$ cat src/rtl/cb_pkg.sv
// cb_pkg: shared types and constants for the conditional branch unit.
//   br_type_e : branch kind carried on i_br_type (JMP/CALL/RET/reserved)
//   state_e   : branch-resolution FSM state
//   COND_ALWAYS / COND_NEVER : condition-select indices of the constant
//                              1 and 0 bits of the condition vector
// The ALU CMP opcode normally arrives from the shared parameter include;
// the guarded definition below keeps this slice self-contained.
`ifndef CMP
`define CMP 4'b1010
`endif

package cb_pkg;

    typedef enum logic [1:0] {
        BR_JMP  = 2'b00,
        BR_CALL = 2'b01,
        BR_RET  = 2'b10,
        BR_RSV  = 2'b11
    } br_type_e;

    typedef enum logic {
        ST_IDLE      = 1'b0,
        ST_WAIT_FLAG = 1'b1
    } state_e;

    // Bit 11 of the condition vector is tied to 1, bit 10 to 0.
    localparam logic [3:0] COND_ALWAYS = 4'd11;
    localparam logic [3:0] COND_NEVER  = 4'd10;

endpackage

$ cat src/rtl/cb_if.sv
// cb_if: branch request bus between decode and the conditional branch unit.
//   i_comp_reg  : 12-bit condition vector (bit 11 = 1, bit 10 = 0, 9:0 flags)
//   i_alu_op    : opcode in the ALU this cycle (CMP updates flags next edge)
//   i_br_valid  : a branch instruction is presented
//   i_br_type   : 00 JMP, 01 CALL, 10 RET, 11 reserved
//   i_cond_sel  : index into i_comp_reg (12..15 read as 0)
//   i_cond_inv  : invert the selected condition
//   i_br_target : jump/call target
//   o_br_ready  : branch consumer can accept this cycle
// Handshake: a branch is consumed on a rising edge where i_br_valid and
// o_br_ready are both high. While i_br_valid is high and o_br_ready is low
// the producer holds all i_br_* fields stable. o_br_ready may depend on
// i_br_valid and i_alu_op in the same cycle (CMP hazard detection).
interface cb_if #(parameter int PC_W = 16);
    logic [11:0]     i_comp_reg;
    logic [3:0]      i_alu_op;
    logic            i_br_valid;
    logic [1:0]      i_br_type;
    logic [3:0]      i_cond_sel;
    logic            i_cond_inv;
    logic [PC_W-1:0] i_br_target;
    logic            o_br_ready;

    modport master (
        output i_comp_reg, i_alu_op, i_br_valid, i_br_type,
               i_cond_sel, i_cond_inv, i_br_target,
        input  o_br_ready
    );

    modport slave (
        input  i_comp_reg, i_alu_op, i_br_valid, i_br_type,
               i_cond_sel, i_cond_inv, i_br_target,
        output o_br_ready
    );
endinterface

$ cat src/rtl/cond_branch_unit_ras.sv
// ras_stack: return-address stack with synchronous reset to empty.
//   push/push_data : store a return address (ignored when full)
//   pop            : discard the top entry (ignored when empty)
//   top            : current top entry (valid only when !empty)
//   full/empty     : occupancy flags
// Simultaneous push and pop is not used by the branch unit; push wins.
module ras_stack #(
    parameter int DEPTH = 4,
    parameter int W     = 16
) (
    input  logic         clk,
    input  logic         reset,
    input  logic         push,
    input  logic         pop,
    input  logic [W-1:0] push_data,
    output logic [W-1:0] top,
    output logic         full,
    output logic         empty
);
    localparam int AW = $clog2(DEPTH);
    localparam int CW = AW + 1;
    localparam logic [CW-1:0] FULL_CNT = CW'(DEPTH);

    logic [W-1:0]  mem [DEPTH];
    logic [CW-1:0] cnt;
    logic [AW-1:0] top_idx;

    assign full    = (cnt == FULL_CNT);
    assign empty   = (cnt == '0);
    // When full, the low bits of cnt wrap to 0 so cnt-1 still lands on the
    // last slot.
    assign top_idx = cnt[AW-1:0] - AW'(1);
    assign top     = mem[top_idx];

    always_ff @(posedge clk) begin
        if (reset) begin
            cnt <= '0;
        end else if (push && !full) begin
            cnt <= cnt + CW'(1);
        end else if (pop && !empty) begin
            cnt <= cnt - CW'(1);
        end
    end

    // Storage needs no reset: entries are only read below the count.
    always_ff @(posedge clk) begin
        if (!reset && push && !full) begin
            mem[cnt[AW-1:0]] <= push_data;
        end
    end
endmodule

$ cat src/rtl/cond_branch_unit.sv
// cond_branch_unit: resolves conditional JMP/CALL/RET, owns the fetch PC and
// the return-address stack, and issues a one-cycle flush on every redirect.
//   clk, reset : clock, synchronous active-high reset
//   br         : branch request bus (cb_if slave)
//   i_stall    : global stall; freezes PC, FSM and RAS, drops o_br_ready
//   o_pc       : current fetch PC
//   o_flush    : high for the one cycle after a taken branch is accepted
//   o_ras_err  : sticky RAS overflow/underflow flag
//   dbg_state  : current FSM state
module cond_branch_unit
    import cb_pkg::*;
#(
    parameter int PC_W      = 16,
    parameter int RAS_DEPTH = 4
) (
    input  logic            clk,
    input  logic            reset,
    cb_if.slave             br,
    input  logic            i_stall,
    output logic [PC_W-1:0] o_pc,
    output logic            o_flush,
    output logic            o_ras_err,
    output state_e          dbg_state
);
    state_e          state;
    logic [15:0]     cond_vec;
    logic            take;
    logic            hazard;
    logic            ready;
    logic            accept;
    logic            push;
    logic            pop;
    logic            redirect;
    logic            set_err;
    logic [PC_W-1:0] pc_inc;
    logic [PC_W-1:0] next_pc;
    logic [PC_W-1:0] ras_top;
    logic            ras_full;
    logic            ras_empty;

    assign pc_inc    = o_pc + PC_W'(1);
    assign dbg_state = state;

    always_comb begin
        // Zero-extend so selects 12..15 read a constant 0.
        cond_vec = {4'b0000, br.i_comp_reg};
        take     = cond_vec[br.i_cond_sel] ^ br.i_cond_inv;
        // A CMP alongside a branch means the flags it needs land at the next
        // edge; hold the branch one cycle and resolve it from WAIT_FLAG.
        hazard   = (state == ST_IDLE) && br.i_br_valid && (br.i_alu_op == `CMP);
        ready    = !i_stall && !hazard;
        accept   = br.i_br_valid && ready;

        push     = 1'b0;
        pop      = 1'b0;
        redirect = 1'b0;
        set_err  = 1'b0;
        next_pc  = pc_inc;
        if (accept && take) begin
            case (br_type_e'(br.i_br_type))
                BR_JMP: begin
                    next_pc  = br.i_br_target;
                    redirect = 1'b1;
                end
                BR_CALL: begin
                    next_pc  = br.i_br_target;
                    redirect = 1'b1;
                    if (ras_full) set_err = 1'b1;
                    else          push    = 1'b1;
                end
                BR_RET: begin
                    // Underflow degrades to a not-taken branch.
                    if (ras_empty) begin
                        set_err = 1'b1;
                    end else begin
                        next_pc  = ras_top;
                        pop      = 1'b1;
                        redirect = 1'b1;
                    end
                end
                default: ;
            endcase
        end
    end

    assign br.o_br_ready = ready;

    ras_stack #(.DEPTH(RAS_DEPTH), .W(PC_W)) u_ras (
        .clk       (clk),
        .reset     (reset),
        .push      (push),
        .pop       (pop),
        .push_data (pc_inc),
        .top       (ras_top),
        .full      (ras_full),
        .empty     (ras_empty)
    );

    always_ff @(posedge clk) begin
        if (reset) begin
            state     <= ST_IDLE;
            o_pc      <= '0;
            o_flush   <= 1'b0;
            o_ras_err <= 1'b0;
        end else begin
            // redirect is already gated by !i_stall, so a stall in the flush
            // cycle still ends the pulse.
            o_flush <= redirect;
            if (!i_stall) begin
                o_pc      <= next_pc;
                o_ras_err <= o_ras_err | set_err;
                case (state)
                    ST_IDLE:      if (hazard) state <= ST_WAIT_FLAG;
                    ST_WAIT_FLAG: state <= ST_IDLE;
                    default:      state <= ST_IDLE;
                endcase
            end
        end
    end
endmodule
$ cat src/flat_wrapper.sv
// flat-port wrapper written by rule: the top's interface ports become plain ports
module cond_branch_unit_flat import cb_pkg::*;
#(
    parameter int PC_W      = 16,
    parameter int RAS_DEPTH = 4
)
  (clk, reset, i_stall, o_pc, o_flush, o_ras_err, dbg_state, br_i_comp_reg, br_i_alu_op, br_i_br_valid, br_i_br_type, br_i_cond_sel, br_i_cond_inv, br_i_br_target, br_o_br_ready);
  cb_if #(.PC_W(PC_W)) br_i ();
  input  logic clk;
  input  logic reset;
  input  logic i_stall;
  output logic [PC_W-1:0] o_pc;
  output logic o_flush;
  output logic o_ras_err;
  output state_e dbg_state;
  input wire logic [$bits(br_i.i_comp_reg)-1:0] br_i_comp_reg;
  input wire logic [$bits(br_i.i_alu_op)-1:0] br_i_alu_op;
  input wire logic [$bits(br_i.i_br_valid)-1:0] br_i_br_valid;
  input wire logic [$bits(br_i.i_br_type)-1:0] br_i_br_type;
  input wire logic [$bits(br_i.i_cond_sel)-1:0] br_i_cond_sel;
  input wire logic [$bits(br_i.i_cond_inv)-1:0] br_i_cond_inv;
  input wire logic [$bits(br_i.i_br_target)-1:0] br_i_br_target;
  output wire logic [$bits(br_i.o_br_ready)-1:0] br_o_br_ready;
  assign br_i.i_comp_reg = br_i_comp_reg;
  assign br_i.i_alu_op = br_i_alu_op;
  assign br_i.i_br_valid = br_i_br_valid;
  assign br_i.i_br_type = br_i_br_type;
  assign br_i.i_cond_sel = br_i_cond_sel;
  assign br_i.i_cond_inv = br_i_cond_inv;
  assign br_i.i_br_target = br_i_br_target;
  assign br_o_br_ready = br_i.o_br_ready;
  cond_branch_unit #(.PC_W(PC_W), .RAS_DEPTH(RAS_DEPTH)) u_core (.clk(clk), .reset(reset), .br(br_i), .i_stall(i_stall), .o_pc(o_pc), .o_flush(o_flush), .o_ras_err(o_ras_err), .dbg_state(dbg_state));
endmodule
$ cat config.mk
export PLATFORM = asap7
export DESIGN_NAME = cond_branch_unit_flat
export DESIGN_NICKNAME = d
export VERILOG_FILES = /design/src/rtl/cb_pkg.sv /design/src/rtl/cb_if.sv /design/src/rtl/cond_branch_unit_ras.sv /design/src/rtl/cond_branch_unit.sv /design/src/flat_wrapper.sv
export SDC_FILE = /design/constraint.sdc
export NUM_CORES = 1
export LEC_CHECK = 0
export CAP_MARGIN = 5
export CORE_MARGIN = 1.2
export CORE_UTILIZATION = 60
export CORNER = WC
export DETAILED_ROUTE_END_ITERATION = 8
export DONT_BUFFER_PORTS = 1
export HOLD_SLACK_MARGIN = 10.0
export MAX_ROUTING_LAYER = M5
export PLACE_DENSITY = 0.78
export SLEW_MARGIN = 40
export SYNTH_ARGS = -nofsm -noshare
export SYNTH_HDL_FRONTEND = slang
export SYNTH_SLANG_ARGS = --single-unit
$ cat constraint.sdc
# times in ps, capacitances in fF
create_clock -name clk -period 665 [get_ports clk]
set_input_delay 133 -clock clk [delete_from_list [all_inputs] [get_ports clk]]
set_output_delay 133 -clock clk [all_outputs]
set_load 2 [all_outputs]
# Yosys cells after proc, flatten, opt, wreduce, memory -nomap -nowiden
# Memory sizes are Yosys's and may differ from the RTL's.
# Cells that the tools add are included.
[word_totals] in_bits=43 memories=1 out_inout_bits=20 mem_bits_rw=64 register_bits=22
[op_classes] magnitude_cmp=1 mux=22 addsub=4 eq_ne=4 n_reduce_logical=19 n_bitwise=4
[mem_list] memory="u_core.u_ras.mem" depth=4 width=16 rd=1 rd_clocked_by_memory_dff=0 wr=1 line="cond_branch_unit_ras.sv:24" source="logic [W-1:0] mem [DEPTH];"
[op_table] op="2-to-1 mux 16 bit" count=2
[op_table] op="one-hot mux 16 bit (2 select lines)" count=1
[op_table] op="adder 16 x 1 -> 16 bit, second input constant" count=1
[op_table] op="2-to-1 mux 1 bit" count=13
[op_table] op="logical AND 1 bit" count=9
[op_table] op="2-to-1 mux 3 bit" count=2
[op_table] op="one-hot mux 1 bit (2 select lines)" count=3
[op_table] op="zero test 1 bit" count=5
[op_table] op="< comparator 4 x 5 -> 1 bit, second input constant" count=1
[op_table] op="binary-select mux 1 bit (select 4 bit)" count=1
[op_table] op="== test 4 bit, second input constant" count=1
[op_table] op="OR reduction 2 bit" count=2
[op_table] op="adder 3 x 1 -> 3 bit, second input constant" count=1
[op_table] op="== test 3 bit, second input constant" count=1
[op_table] op="zero test 3 bit" count=1
[op_table] op="subtractor 3 x 1 -> 3 bit, second input constant" count=1
[op_table] op="== test 2 x 1 -> 1 bit, second input constant" count=1
[op_table] op="== test 2 bit, second input constant" count=1
[op_table] op="zero test 2 bit" count=1
[op_table] op="inverter 1 bit" count=2
[op_table] op="nonzero test 2 bit" count=1
[op_table] op="subtractor 2 x 1 -> 2 bit, second input constant" count=1
[op_table] op="bitwise OR 1 bit" count=1
[op_table] op="bitwise XOR 1 bit" count=1

# Logic depth before layout (Yosys ltp)
# Gate-level depths: netlist of the first run.
[depth] ltp_word=12 depth_mapped=10

# Hierarchy
# Synthesis of the first run repeated with hierarchy kept, for this count alone.
[hier_totals] hier_cells=645 area_unflattened_um2=75.670
[modules_own_cells] mod="ras_stack" cells_each=409 seq_area_each_um2=19.537 area_per_inst_um2=49.616 instances=1
[modules_own_cells] mod="cond_branch_unit" cells_each=236 seq_area_each_um2=5.540 area_per_inst_um2=26.054 instances=1

# Least setup slack after synthesis of the first run
# No wires, ideal clock.
[synth_timing] kind="input-to-reg" from="in br_i_cond_sel[1]" to="mem u_core.u_ras.mem[1][10]" t_arrival_ps=553.0 setup_ps=29.9 setup_slack_ps=82.1 t_required_ps=635.1 path_stages=10 cell_sequence="BUFx3 > NOR2x1 > AO21x1 > AO221x1 > AO22x1 > OAI21x1 > BUFx3 > NOR2x1 > BUFx2 > OAI21x1"
[synth_between] elab_chain_len=9
[synth_rtl] item="start: declaration" line="flat_wrapper.sv:20" source="input wire logic [$bits(br_i.i_cond_sel)-1:0] br_i_cond_sel;"
[synth_rtl] item="binary-select mux 1 bit (select 4 bit)" line="cond_branch_unit.sv:47" source="take = cond_vec[br.i_cond_sel] ^ br.i_cond_inv;"
[synth_rtl] item="2-to-1 mux 1 bit (implied by the code)" line="cond_branch_unit.sv:47"
[synth_rtl] item="bitwise XOR 1 bit" line="cond_branch_unit.sv:47"
[synth_rtl] item="logical AND 1 bit" line="cond_branch_unit.sv:59" source="if (accept && take) begin"
[synth_rtl] item="2-to-1 mux 1 bit" line="cond_branch_unit.sv:59"
[synth_rtl] item="logical AND 1 bit (2 in series)" line="cond_branch_unit_ras.sv:47" source="if (!reset && push && !full) begin"
[synth_rtl] item="2-to-1 mux 1 bit" line="cond_branch_unit_ras.sv:47"
[synth_rtl] item="2-to-1 mux 1 bit (implied by the code)" line="cond_branch_unit_ras.sv:48" source="mem[cnt[AW-1:0]] <= push_data;"
[synth_rtl] item="end: declaration" line="cond_branch_unit_ras.sv:24"
# Every way passes these cells. The select of a mux whose other input is x is not followed.

# Final worst setup path of the first run
[layout_timing] from="reg u_core.o_pc[3]" to="mem u_core.u_ras.mem[1][15]"
[layout_between] elab_chain_len=1
[layout_rtl] item="start: declaration" line="cond_branch_unit.sv:20" source="output logic [PC_W-1:0] o_pc,"
[layout_rtl] item="start signal: assignment" line="cond_branch_unit.sv:110" source="o_pc <= next_pc;"
[layout_rtl] item="adder 16 x 1 -> 16 bit" line="cond_branch_unit.sv:41" source="assign pc_inc = o_pc + PC_W'(1);"
# Every way passes these cells.

==> results of run 1 <==
synthesized netlist by cell type, drive strengths merged, types with 12 or more instances:
cell	n	area share [%]
NOR2	12	1.5
OR2	13	1.6
OR3	39	4.8
AOI21	38	6.2
OA21	38	5.4
NAND2	38	4.6
INV	65	4.0
OAI21	37	6.0
DFFHQN	86	35
AND3	55	6.7
OA211	29	4.7
AO21	36	4.4
BUF	41	4.3
critical path: stages (launching register included):
cell      delay [ps]
DFFHQNx1         102
OR5x1             97
OR5x1             99
OR3x1             70
OR3x1             66
XNOR2x1           55
OR3x1             58
OAI21x1           15
flip-flops by register name (all words and copies together) (netlist names):
signal and count:
u_core.o_pc 16, u_core.o_ras_err 1, u_core.u_ras.cnt 3, u_core.u_ras.mem 64, u_core.o_flush 1, u_core.dbg_state 1
layer usage:
| layer | track usage [%] | vias up | share of wire, % |
|---|---|---|---|
| M1 | - | 2011 | - |
| M7 | - | - | 0 |
| M2 | 24.8 | 2885 | 37 |
| M4 | 2.84 | 46 | 12 |
| M5 | 3.63 | 0 | 3.8 |
| M6 | - | 0 | 0 |
| M3 | 20.8 | 358 | 48 |
power breakdown:
| group | switching (mW) | total, mW | internal (mW) |
|---|---|---|---|
| Clock | 0.0405 | 0.0887 | 0.0482 |
| Sequential | 0.00783 | 0.145 | 0.137 |
| Combinational | 0.0204 | 0.0371 | 0.0161 |
| Total | 0.0687 | 0.271 | 0.201 |
final timing paths:
check	depth (start not counted)	end
setup / recovery	7	u_core.u_ras.mem[1][15]
hold / removal	1	u_core.o_pc[2]
setup reg to reg	7	u_core.u_ras.mem[1][15]
hold reg to reg	1	u_core.u_ras.mem[2][14]
logic make-up (layout without fill, tap and decap cells):
family / Yosys count / after routing / share of synthesized area (%)
AOI/OAI and AO/OA: 204 / 204 / 32.8
and+or+nand+nor: 176 / 176 / 21.7
xor gates and xnor gates: 10 / 10 / 2.26
DFF: 86 / 86 / 35.0
buffers and inverters: 106 / 103 / 8.26
cells in the final DEF (no fill, tap or decap), types with 2 or more instances in the layout:
master,count
OA211x2,29
AND3x1,55
OR2x2,13
BUFx10,2
OA31x2,5
AO21x1,36
OR5x1,3
AOI22x1,4
AOI21x1,38
BUFx2,19
XNOR2x2,9
INVx1,65
OA21x2,38
AOI211x1,2
BUFx4f,3
BUFx4,9
BUFx3,2
NAND2x1,38
AND2x2,11
AOI221x1,2
AO32x1,2
OAI21x1,37
NOR2x1,12
OR4x1,4
DFFHQNx1,85
OR3x1,39
AO221x1,8
cell type report:
type | count | share of cell area [%]
inverters | 65 | 3.80
well taps | 78 | 3.04
repair buffers | 22 | 2.34
clock buffers | 16 | 2.92
multi-input cells | 390 | 54.4
flip-flops and latches | 86 | 33.5
stage by stage:
| stage | total power [mW] | util, % |
|---|---|---|
| after floorplan | 0.183 | - |
| after global placement | 0.186 | 63.6 |
| after detailed placement | 0.187 | 63.6 |
| after CTS | 0.271 | 65.5 |
| after global routing | 0.278 | 65.5 |
| final | 0.271 | 65.5 |
==> key figures, run 1 <==
Yosys
  • Synthesized Nets: 625
  • Synth async-reset ratio: 0%
  • Syn_area_per_cell: 0.123 sq um
  • #FFs+latches synth: 86
  • Yosys warnings: 1
  • Gate Count Post-Synth: 582
  • Sequential share of the synthesized area: 35.0%
  • Cell Area, Synth: 71.7 sq um
  • Primary FF master, synth: DFFHQNx1
  • Netlist cell types: 29

Timing
  • Fin. Hold Viols: 0
  • Final hold slack: 26.2 ps
  • Period utilization: 88.3%
  • Final Worst Setup Slack: 78.0 ps
  • Slew Limit Fails: 0
  • Post-Route Setup TNS: 0 ps
  • # setup viols final: 0
  • Relative slew slack: 44.7%
  • RSZ-0062 raised after global routing: no
  • Tmin final: 587 ps
  • Fmax: 1700 MHz
  • Pin slew with the least headroom to its limit: 177 ps
  • Post-Route Skew: 6.37 ps

Status
  • Status: completed

Placed design
  • DP HPWL: 1.16 mm
  • Placed cell count: 641
  • IO buf count: 0
  • Pre-CTS WS: 72.0 ps
  • Placer Congestion: 0.644
  • Dpl cell area: 72.7 sq um

Global route
  • Largest net degree at the start of global routing: 30
  • GRT Total Usage: 13.9%
  • First-pass GRT wire length: 2.42 mm
  • Vias in the first global route: 4714
  • GR Overflow Total: 0

Clock network
  • Post-CTS Setup Inserts: 0
  • Worst-path clk slew: 38 ps
  • H-tree depth: 3
  • Hold buffer count at cts: 0
  • Clock insertion delay at the later pin of the skew report: 95 ps
  • CTS tree: done
  • Clock sink count: 86
  • Clock tree buffer depth: 2
  • Num CTS Buffers: 9
  • Root Driver: BUFx4
  • Post-CTS Resized: 0

Finish
  • Layout fillers: 595
  • Fraction of layout cells with a size suffix above 1: 25.2%
  • Area taken by multi-input logic gates: 40.7 sq um
  • Nets: 617
  • Area Overhead vs Synth: 4.41%
  • ANT cells: 0
  • Register area: 25.1 sq um
  • Non-Filler Instances: 657
  • Post-Layout Inst Area: 74.9 sq um

Min path
  • Type of the worst min-delay path: in2reg
  • Min-delay src: reset

Pwr
  • P_leak: 927 nW
  • Pwr per Cell Area: 3620 mW/mm^2
  • Worst IR drop on VDD: 2.51 mV

Floorplanning
  • Row cnt: 39
  • Std-Cell Core Area: 114 sq um
  • I/O pin count: 63
  • Die Y: 13.3 um
  • Initial Util: 62.7%
  • Die X: 13.3 um
  • Die ar.: 178 sq um

Detailed routing
  • DR pass1 iterations: 4
  • M2 WL: 573 um
  • M4 Wirelength: 185 um
  • Detail Route Antenna Nets: 0
  • DR WL/cell: 2.39 um
  • Routed vias: 5300
  • Iter 0 DRT Violations: 138
  • DR vias/cell: 8.07
  • Drt drc: 0
  • WL M3: 749 um
  • Final wirelength: 1.57 mm

Worst setup path
  • R2R Setup Slk: 78 ps
  • CP required: 738 ps
  • Crit start category: flop
  • Worst R2R Start: u_core.o_pc[3]
  • CP Max Fanout: 5
  • Crit path launch: u_core.o_pc[3]
  • Crit path DAT: 660 ps
  • Crit path capture type: flop
  • CP Class: reg2reg

Flow run
  • Maxcap violations: 0
(Power assumes the default switching activity.)
==> run 2, diff against run 1 <==
ABC_AREA = 1   (was default)
clock period = 760 ps   (was 665 ps; I/O delays follow)
==> key figures, run 2 <==
Status
  • Status: completed

Clock network
  • Hold buffer count at cts: 0 (unchanged)
  • Post-CTS Setup Inserts: 0 (unchanged)
  • Worst-path clk slew: 37 ps (about the same)
  • Clock insertion delay at the later pin of the skew report: 94 ps (about the same)
  • Post-CTS Resized: 0 (unchanged)
  • H-tree depth: 3 (unchanged)
  • Num CTS Buffers: 9 (unchanged)
  • Root Driver: BUFx4
  • Clock sink count: 86 (unchanged)
  • Clock tree buffer depth: 2 (unchanged)
  • CTS tree: done

Placed design
  • DP HPWL: 1.07 mm (-8.3%)
  • Dpl cell area: 73.1 sq um (+0.52%)
  • IO buf count: 0 (unchanged)
  • Placer Congestion: 0.614 (-4.7%)

Timing
  • Fmax: 1730 MHz (+1.3%)
  • Post-Route Skew: 7.27 ps (+0.901 ps)
  • Final hold slack: 41.7 ps (+15.5 ps)
  • Slew Limit Fails: 0 (unchanged)
  • RSZ-0062 raised after global routing: no
  • Fin. Hold Viols: 0 (unchanged)
  • Post-Route Setup TNS: 0 ps (unchanged)
  • # setup viols final: 0 (unchanged)
  • Tmin final: 579 ps (-7.69 ps)
  • Relative slew slack: 43.8% (-0.94 points)
  • Period utilization: 76.2% (-12 points)
  • Pin slew with the least headroom to its limit: 180 ps (+3.00 ps)

Pwr
  • P_leak: 900 nW (-2.9%)
  • Worst IR drop on VDD: 1.28 mV (-49%)
  • Pwr per Cell Area: 2940 mW/mm^2 (-19%)

Detailed routing
  • DR pass1 iterations: 3 (-1)
  • Detail Route Antenna Nets: 0 (unchanged)
  • Iter 0 DRT Violations: 81 (-41%)
  • DR WL/cell: 2.04 um (-14%)
  • Routed vias: 4615 (-13%)
  • Drt drc: 0 (unchanged)
  • Final wirelength: 1.33 mm (-15%)
  • DR vias/cell: 7.11 (-12%)

Finish
  • Fraction of layout cells with a size suffix above 1: 18.7% (-6.5 points)
  • Post-Layout Inst Area: 74.5 sq um (-0.49%)
  • Commonest non-fill, non-tap cell in the layout: NAND2x1
  • Finished Core Util: 65.2% (-0.32 points)
  • Max reg flops: 64 (unchanged)
  • Nets: 610 (-1.1%)
  • Area Overhead vs Synth: 4.12%
  • Most frequent cells in the layout: 91 x NAND2x1, 86 x DFFHQNx1, 82 x OAI21x1
  • ANT cells: 0 (unchanged)

Yosys
  • Share of the synthesized area in the top cell type: 35.0% (+0.071 points)
  • Synthesized Nets: 612 (-2.1%)
  • Synth area leaders: DFFHQNx1 35%, OAI21x1 13%, NAND2x1 11%
  • Primary FF master, synth: DFFHQNx1
  • Commonest cells in the netlist: 91 x NAND2x1, 86 x DFFHQNx1, 82 x OAI21x1
  • Most common cell in the netlist: NAND2x1
  • Yosys warnings: 1 (unchanged)
  • Syn_area_per_cell: 0.126 sq um (+2.1%)
  • Netlist cell types: 29 (unchanged)
  • Sequential share of the synthesized area: 35.0% (+0.071 points)
  • #FFs+latches synth: 86 (unchanged)
  • Gate Count Post-Synth: 569 (-2.2%)
  • Cell Area, Synth: 71.6 sq um (-0.20%)
  • Synth async-reset ratio: 0% (unchanged)
  • Largest area contributor in the synthesized netlist: DFFHQNx1

Worst setup path
  • CP required: 851 ps (+113 ps)
  • Cell family with most CP delay: simple AND/OR/NAND/NOR gates
  • Crit path buf inv count: 4 (+4)
  • CP Max Fanout: 13 (+8)
  • Crit-path slowest cell: DFFHQNx1
  • CP Class: reg2reg
  • Crit path largest cell delay: 144 ps (+41 ps)
  • R2R Setup Slk: 181 ps (+103 ps)
  • Crit path DAT: 670 ps (+10 ps)
  • Crit path cell chain: AND3x1 -> OR3x1 -> INVx1 -> NAND3x2 -> NOR2x2 -> BUFx6f -> BUFx6f -> BUFx6f -> NAND2x1 -> OAI21x1
  • Crit path capture type: flop
  • Most used cell, CP: BUFx6f
  • Crit start category: flop

Floorplanning
  • Die X: 13.3 um (about the same)
  • Die Y: 13.3 um (about the same)
  • Row cnt: 39 (unchanged)
  • Std-Cell Core Area: 114 sq um (unchanged)
  • I/O pin count: 63 (unchanged)
  • Initial Util: 62.6% (-0.13 points)
  • Die ar.: 177 sq um (-0.17%)

Flow run
  • Maxcap violations: 0 (unchanged)

Global route
  • First-pass GRT wire length: 2.11 mm (-13%)
  • GRT Total Usage: 12.0% (-1.9 points)
  • Vias in the first global route: 4290 (-9.0%)
  • Largest net degree at the start of global routing: 24 (-20%)
  • GR Overflow Total: 0 (unchanged)

Min path
  • Type of the worst min-delay path: in2reg
[run 2: stage by stage]
step           instances  power (mW)  worst slack, ps
2_1_floorplan        569       0.163              183
5_1_grt              649       0.225              164
4_1_cts              649       0.220              176
3_5_place_dp         634       0.166              136
3_3_place_gp         622       0.166              161
6_report             649       0.219              181
[run 2: final cells by class]
type | instances | area (sq um)
sequential | 86 | 25.1
multi-input combinational | 379 | 40.3
clock buffer | 12 | 1.18
tap | 78 | 2.27
clock inverter | 3 | 0.248
inverter | 73 | 3.28
fill | 612 | 39.8
timing repair buffer | 18 | 2.19
[run 2: per-layer routing]
metal	GRT usage, %	up-vias	routed length [um]
M1	-	1863	-
M2	20.9	2492	515
M3	18.0	217	628
M4	2.55	43	118
M5	3.67	0	65
M6	-	0	0
M7	-	-	0
[run 2: worst register-to-register path: cells and delay by family (launching register included)]
kind,cells,stage delay [ps]
and+or+nand+nor,5,244
buffers and inverters,4,168
DFF,1,144
AOI/OAI and AO/OA,1,21
[run 2: worst paths after layout]
path                               start                      to  depth (start not counted)
setup / recovery     u_core.u_ras.cnt[1]  u_core.u_ras.mem[0][7]                         10
hold / removal                     reset     u_core.u_ras.cnt[1]                          1
setup reg to reg     u_core.u_ras.cnt[1]  u_core.u_ras.mem[0][7]                         10
hold reg to reg   u_core.u_ras.mem[2][9]  u_core.u_ras.mem[2][9]                          1
[run 2: cells by family (layout without fill, tap and decap cells)]
kind of cell    after synthesis  count (layout)  synth area share [%]
simple gates                180             180                  23.2
flops                        86              86                  35.0
buf+inv                     104             106                  8.70
compound gates              188             188                  30.5
xor+xnor                     11              11                  2.47
[run 2: power breakdown]
part	switching, mW	internal [mW]	total [mW]
Sequential	0.00789	0.120	0.128
Combinational	0.0188	0.0143	0.0337
Clock	0.0352	0.0221	0.0574
Total	0.0620	0.156	0.219
==> run 3, diff against run 2 <==
CORE_UTILIZATION = 57   (was 60)
clock period = 480 ps   (was 760 ps; I/O delays follow)
==> key figures, run 3 (synthesis results as in run 2) <==
Clock network
  • Clock tree buffer depth: 2 (unchanged)
  • Clock insertion delay at the later pin of the skew report: 94 ps (about the same)
  • Post-CTS Setup Inserts: 0 (unchanged)
  • Worst-path clk slew: 39 ps (+2 ps)
  • Clock sink count: 86 (unchanged)
  • Num CTS Buffers: 9 (unchanged)
  • CTS tree: done
  • Root Driver: BUFx4
  • H-tree depth: 3 (unchanged)

Global route
  • GR Overflow Total: 0 (unchanged)
  • First-pass GRT wire length: 2.24 mm (+6.2%)
  • Vias in the first global route: 4546 (+6.0%)
  • GRT Total Usage: 12.5% (+0.43 points)
  • Largest net degree at the start of global routing: 25 (+4.2%)

Finish
  • Max reg flops: 64 (unchanged)
  • Layout fillers: 638 (+4.2%)
  • Commonest non-fill, non-tap cell in the layout: DFFHQNx1
  • Fraction of layout cells with a size suffix above 1: 22.9% (+4.2 points)
  • Nets: 631 (+3.4%)
  • Most frequent cells in the layout: 85 x DFFHQNx1, 83 x NAND2x1, 82 x OAI21x1
  • Register area: 25.1 sq um (about the same)
  • ANT cells: 0 (unchanged)
  • Area taken by multi-input logic gates: 40.7 sq um (+1.2%)
  • Area Overhead vs Synth: 8.19%

Worst setup path
  • Crit path cell chain: INVx1 -> AND4x1 -> AND2x2 -> NAND2x1 -> NOR2x1 -> AOI21x1 -> NOR2x1 -> AOI21x1 -> AOI21x1
  • Cell family with most CP delay: simple AND/OR/NAND/NOR gates
  • Most used cell, CP: AOI21x1
  • CP Max Fanout: 5 (-8)
  • CP required: 551 ps (-300 ps)
  • Crit-path slowest cell: DFFHQNx1
  • Crit path largest cell delay: 104 ps (-40 ps)
  • Crit start category: flop
  • Crit path capture type: flop
  • Crit path buf inv count: 1 (-3)
  • Crit path DAT: 534 ps (-135 ps)
  • CP Class: reg2reg

Floorplanning
  • Initial Util: 59.6% (-3.0 points)
  • Std-Cell Core Area: 120 sq um (+5.1%)
  • Die X: 13.6 um (+2.1%)
  • I/O pin count: 63 (unchanged)
  • Die ar.: 185 sq um (+4.3%)
  • Die Y: 13.6 um (+2.1%)
  • Row cnt: 40 (+2.6%)

Timing
  • Slew Limit Fails: 0 (unchanged)
  • Final Worst Setup Slack: 16.6 ps (-164 ps)
  • RSZ-0062 raised after global routing: no
  • Tmin final: 463 ps (-116 ps)
  • # setup viols final: 0 (unchanged)
  • Period utilization: 96.5% (+20 points)
  • Final hold slack: 15.8 ps (-25.9 ps)
  • Fin. Hold Viols: 0 (unchanged)
  • Pin slew with the least headroom to its limit: 167 ps (-12.9 ps)
  • Post-Route Skew: 6.11 ps (-1.16 ps)
  • Fmax: 2160 MHz (+25%)
  • Relative slew slack: 47.9% (+4.0 points)

Status
  • Status: completed

Pwr
  • P_leak: 958 nW (+6.4%)
  • Internal: 275 uW (+76%)
  • Clock power share: 31.3% (+5.1 points)
  • Switch Pwr: 102 uW (+64%)
  • Pwr per Cell Area: 4880 mW/mm^2 (+66%)
  • Sw frac: 27.0% (-1.3 points)
  • Gate power share: 15.2% (-0.2 points)
  • Reg power frac: 53.5% (-5.0 points)
  • Worst IR drop on VDD: 3.16 mV (+150%)

Detailed routing
  • DR pass1 iterations: 3 (unchanged)
  • Iter 0 DRT Violations: 35 (-57%)
  • Routed vias: 4753 (+3.0%)
  • Final wirelength: 1.39 mm (+5.0%)
  • DR vias/cell: 7.06 (-0.68%)
  • Drt drc: 0 (unchanged)
  • Detail Route Antenna Nets: 0 (unchanged)
  • DR WL/cell: 2.07 um (+1.3%)

Flow run
  • Maxcap violations: 0 (unchanged)

Placed design
  • DP HPWL: 1.12 mm (+4.6%)
  • IO buf count: 0 (unchanged)
  • Pre-CTS WS: -2.25 ps (-139 ps)
  • Placer Congestion: 0.638 (+3.9%)

Min path
  • Type of the worst min-delay path: in2reg
[run 3: cell count changes in the layout (fill, tap and decap cells not counted), moves of 2 or more]
| cell | before | now |
|---|---|---|
| BUFx2 | 8 | 21 |
| NAND2x1 | 91 | 83 |
| NAND2x2 | 0 | 8 |
| BUFx3 | 0 | 5 |
| BUFx10 | 0 | 2 |
| INVx1 | 68 | 70 |
| INVx2 | 4 | 2 |
[run 3: worst reg2reg max path: cells and delay by family (launching register included)]
kind | cells | stage delay [ps]
AO/OA/AOI/OAI | 3 | 79
buffers and inverters | 1 | 28
flip-flops | 1 | 104
AND/OR/NAND/NOR | 5 | 229
[run 3: final timing paths]
kind                           from                endpoint  slack (ps)  cells after the start
max                  u_core.o_pc[5]         u_core.o_pc[12]          17                      9
min                           reset     u_core.u_ras.cnt[1]          16                      2
max reg2reg          u_core.o_pc[5]         u_core.o_pc[12]          17                      9
min reg2reg  u_core.u_ras.mem[3][1]  u_core.u_ras.mem[3][1]          76                      1
[run 3: area by class of cell]
type                    instances  area share, %
repair buffers                 39           5.05
flip-flops and latches         86           32.4
clock inverters                 3          0.320
inverters                      73           4.24
multi-input cells             379           52.6
well taps                      80           3.01
clock buffers                  13           2.37
[run 3: power groups by stage]
stage	registers (mW)	logic, mW	clock network, mW
finish	0.202	0.0575	0.118
global route	0.203	0.0607	0.124
CTS	0.202	0.0577	0.119
detailed placement	0.209	0.0568	0
global placement	0.209	0.0558	0
floorplan	0.207	0.0510	0
[run 3: routing by layer]
metal | routed length, um | track usage [%] | vias to the layer above | share of wire, %
M1 | - | - | 1906 | -
M2 | 538 | 21.6 | 2566 | 39
M3 | 652 | 18.4 | 234 | 47
M4 | 136 | 3.28 | 47 | 9.8
M5 | 67 | 3.55 | 0 | 4.8
M6 | 0 | - | 0 | 0
M7 | 0 | - | - | 0
[run 3: repair_timing]
action,4_1_cts,5_1_grt
setup endpoints to repair,4,14
resized for setup,1,4
hold buffers,2,0
pin swaps,0,3
hold endpoints to repair,10,0
[run 3: per-stage QoR]
| step | util [%] | cells | setup TNS [ps] | instance area, sq um | total power, mW |
|---|---|---|---|---|---|
| finish | 64.4 | 673 | 0 | 77.4 | 0.378 |
| global route | 64.4 | 673 | 0 | 77.4 | 0.387 |
| CTS | 64.4 | 673 | 0 | 77.3 | 0.379 |
| detailed placement | 62.5 | 655 | -9.77 | 75.1 | 0.266 |
| global placement | 62.5 | 655 | 0 | 75.1 | 0.265 |
| floorplan | - | 569 | -1897 | 72.5 | 0.258 |
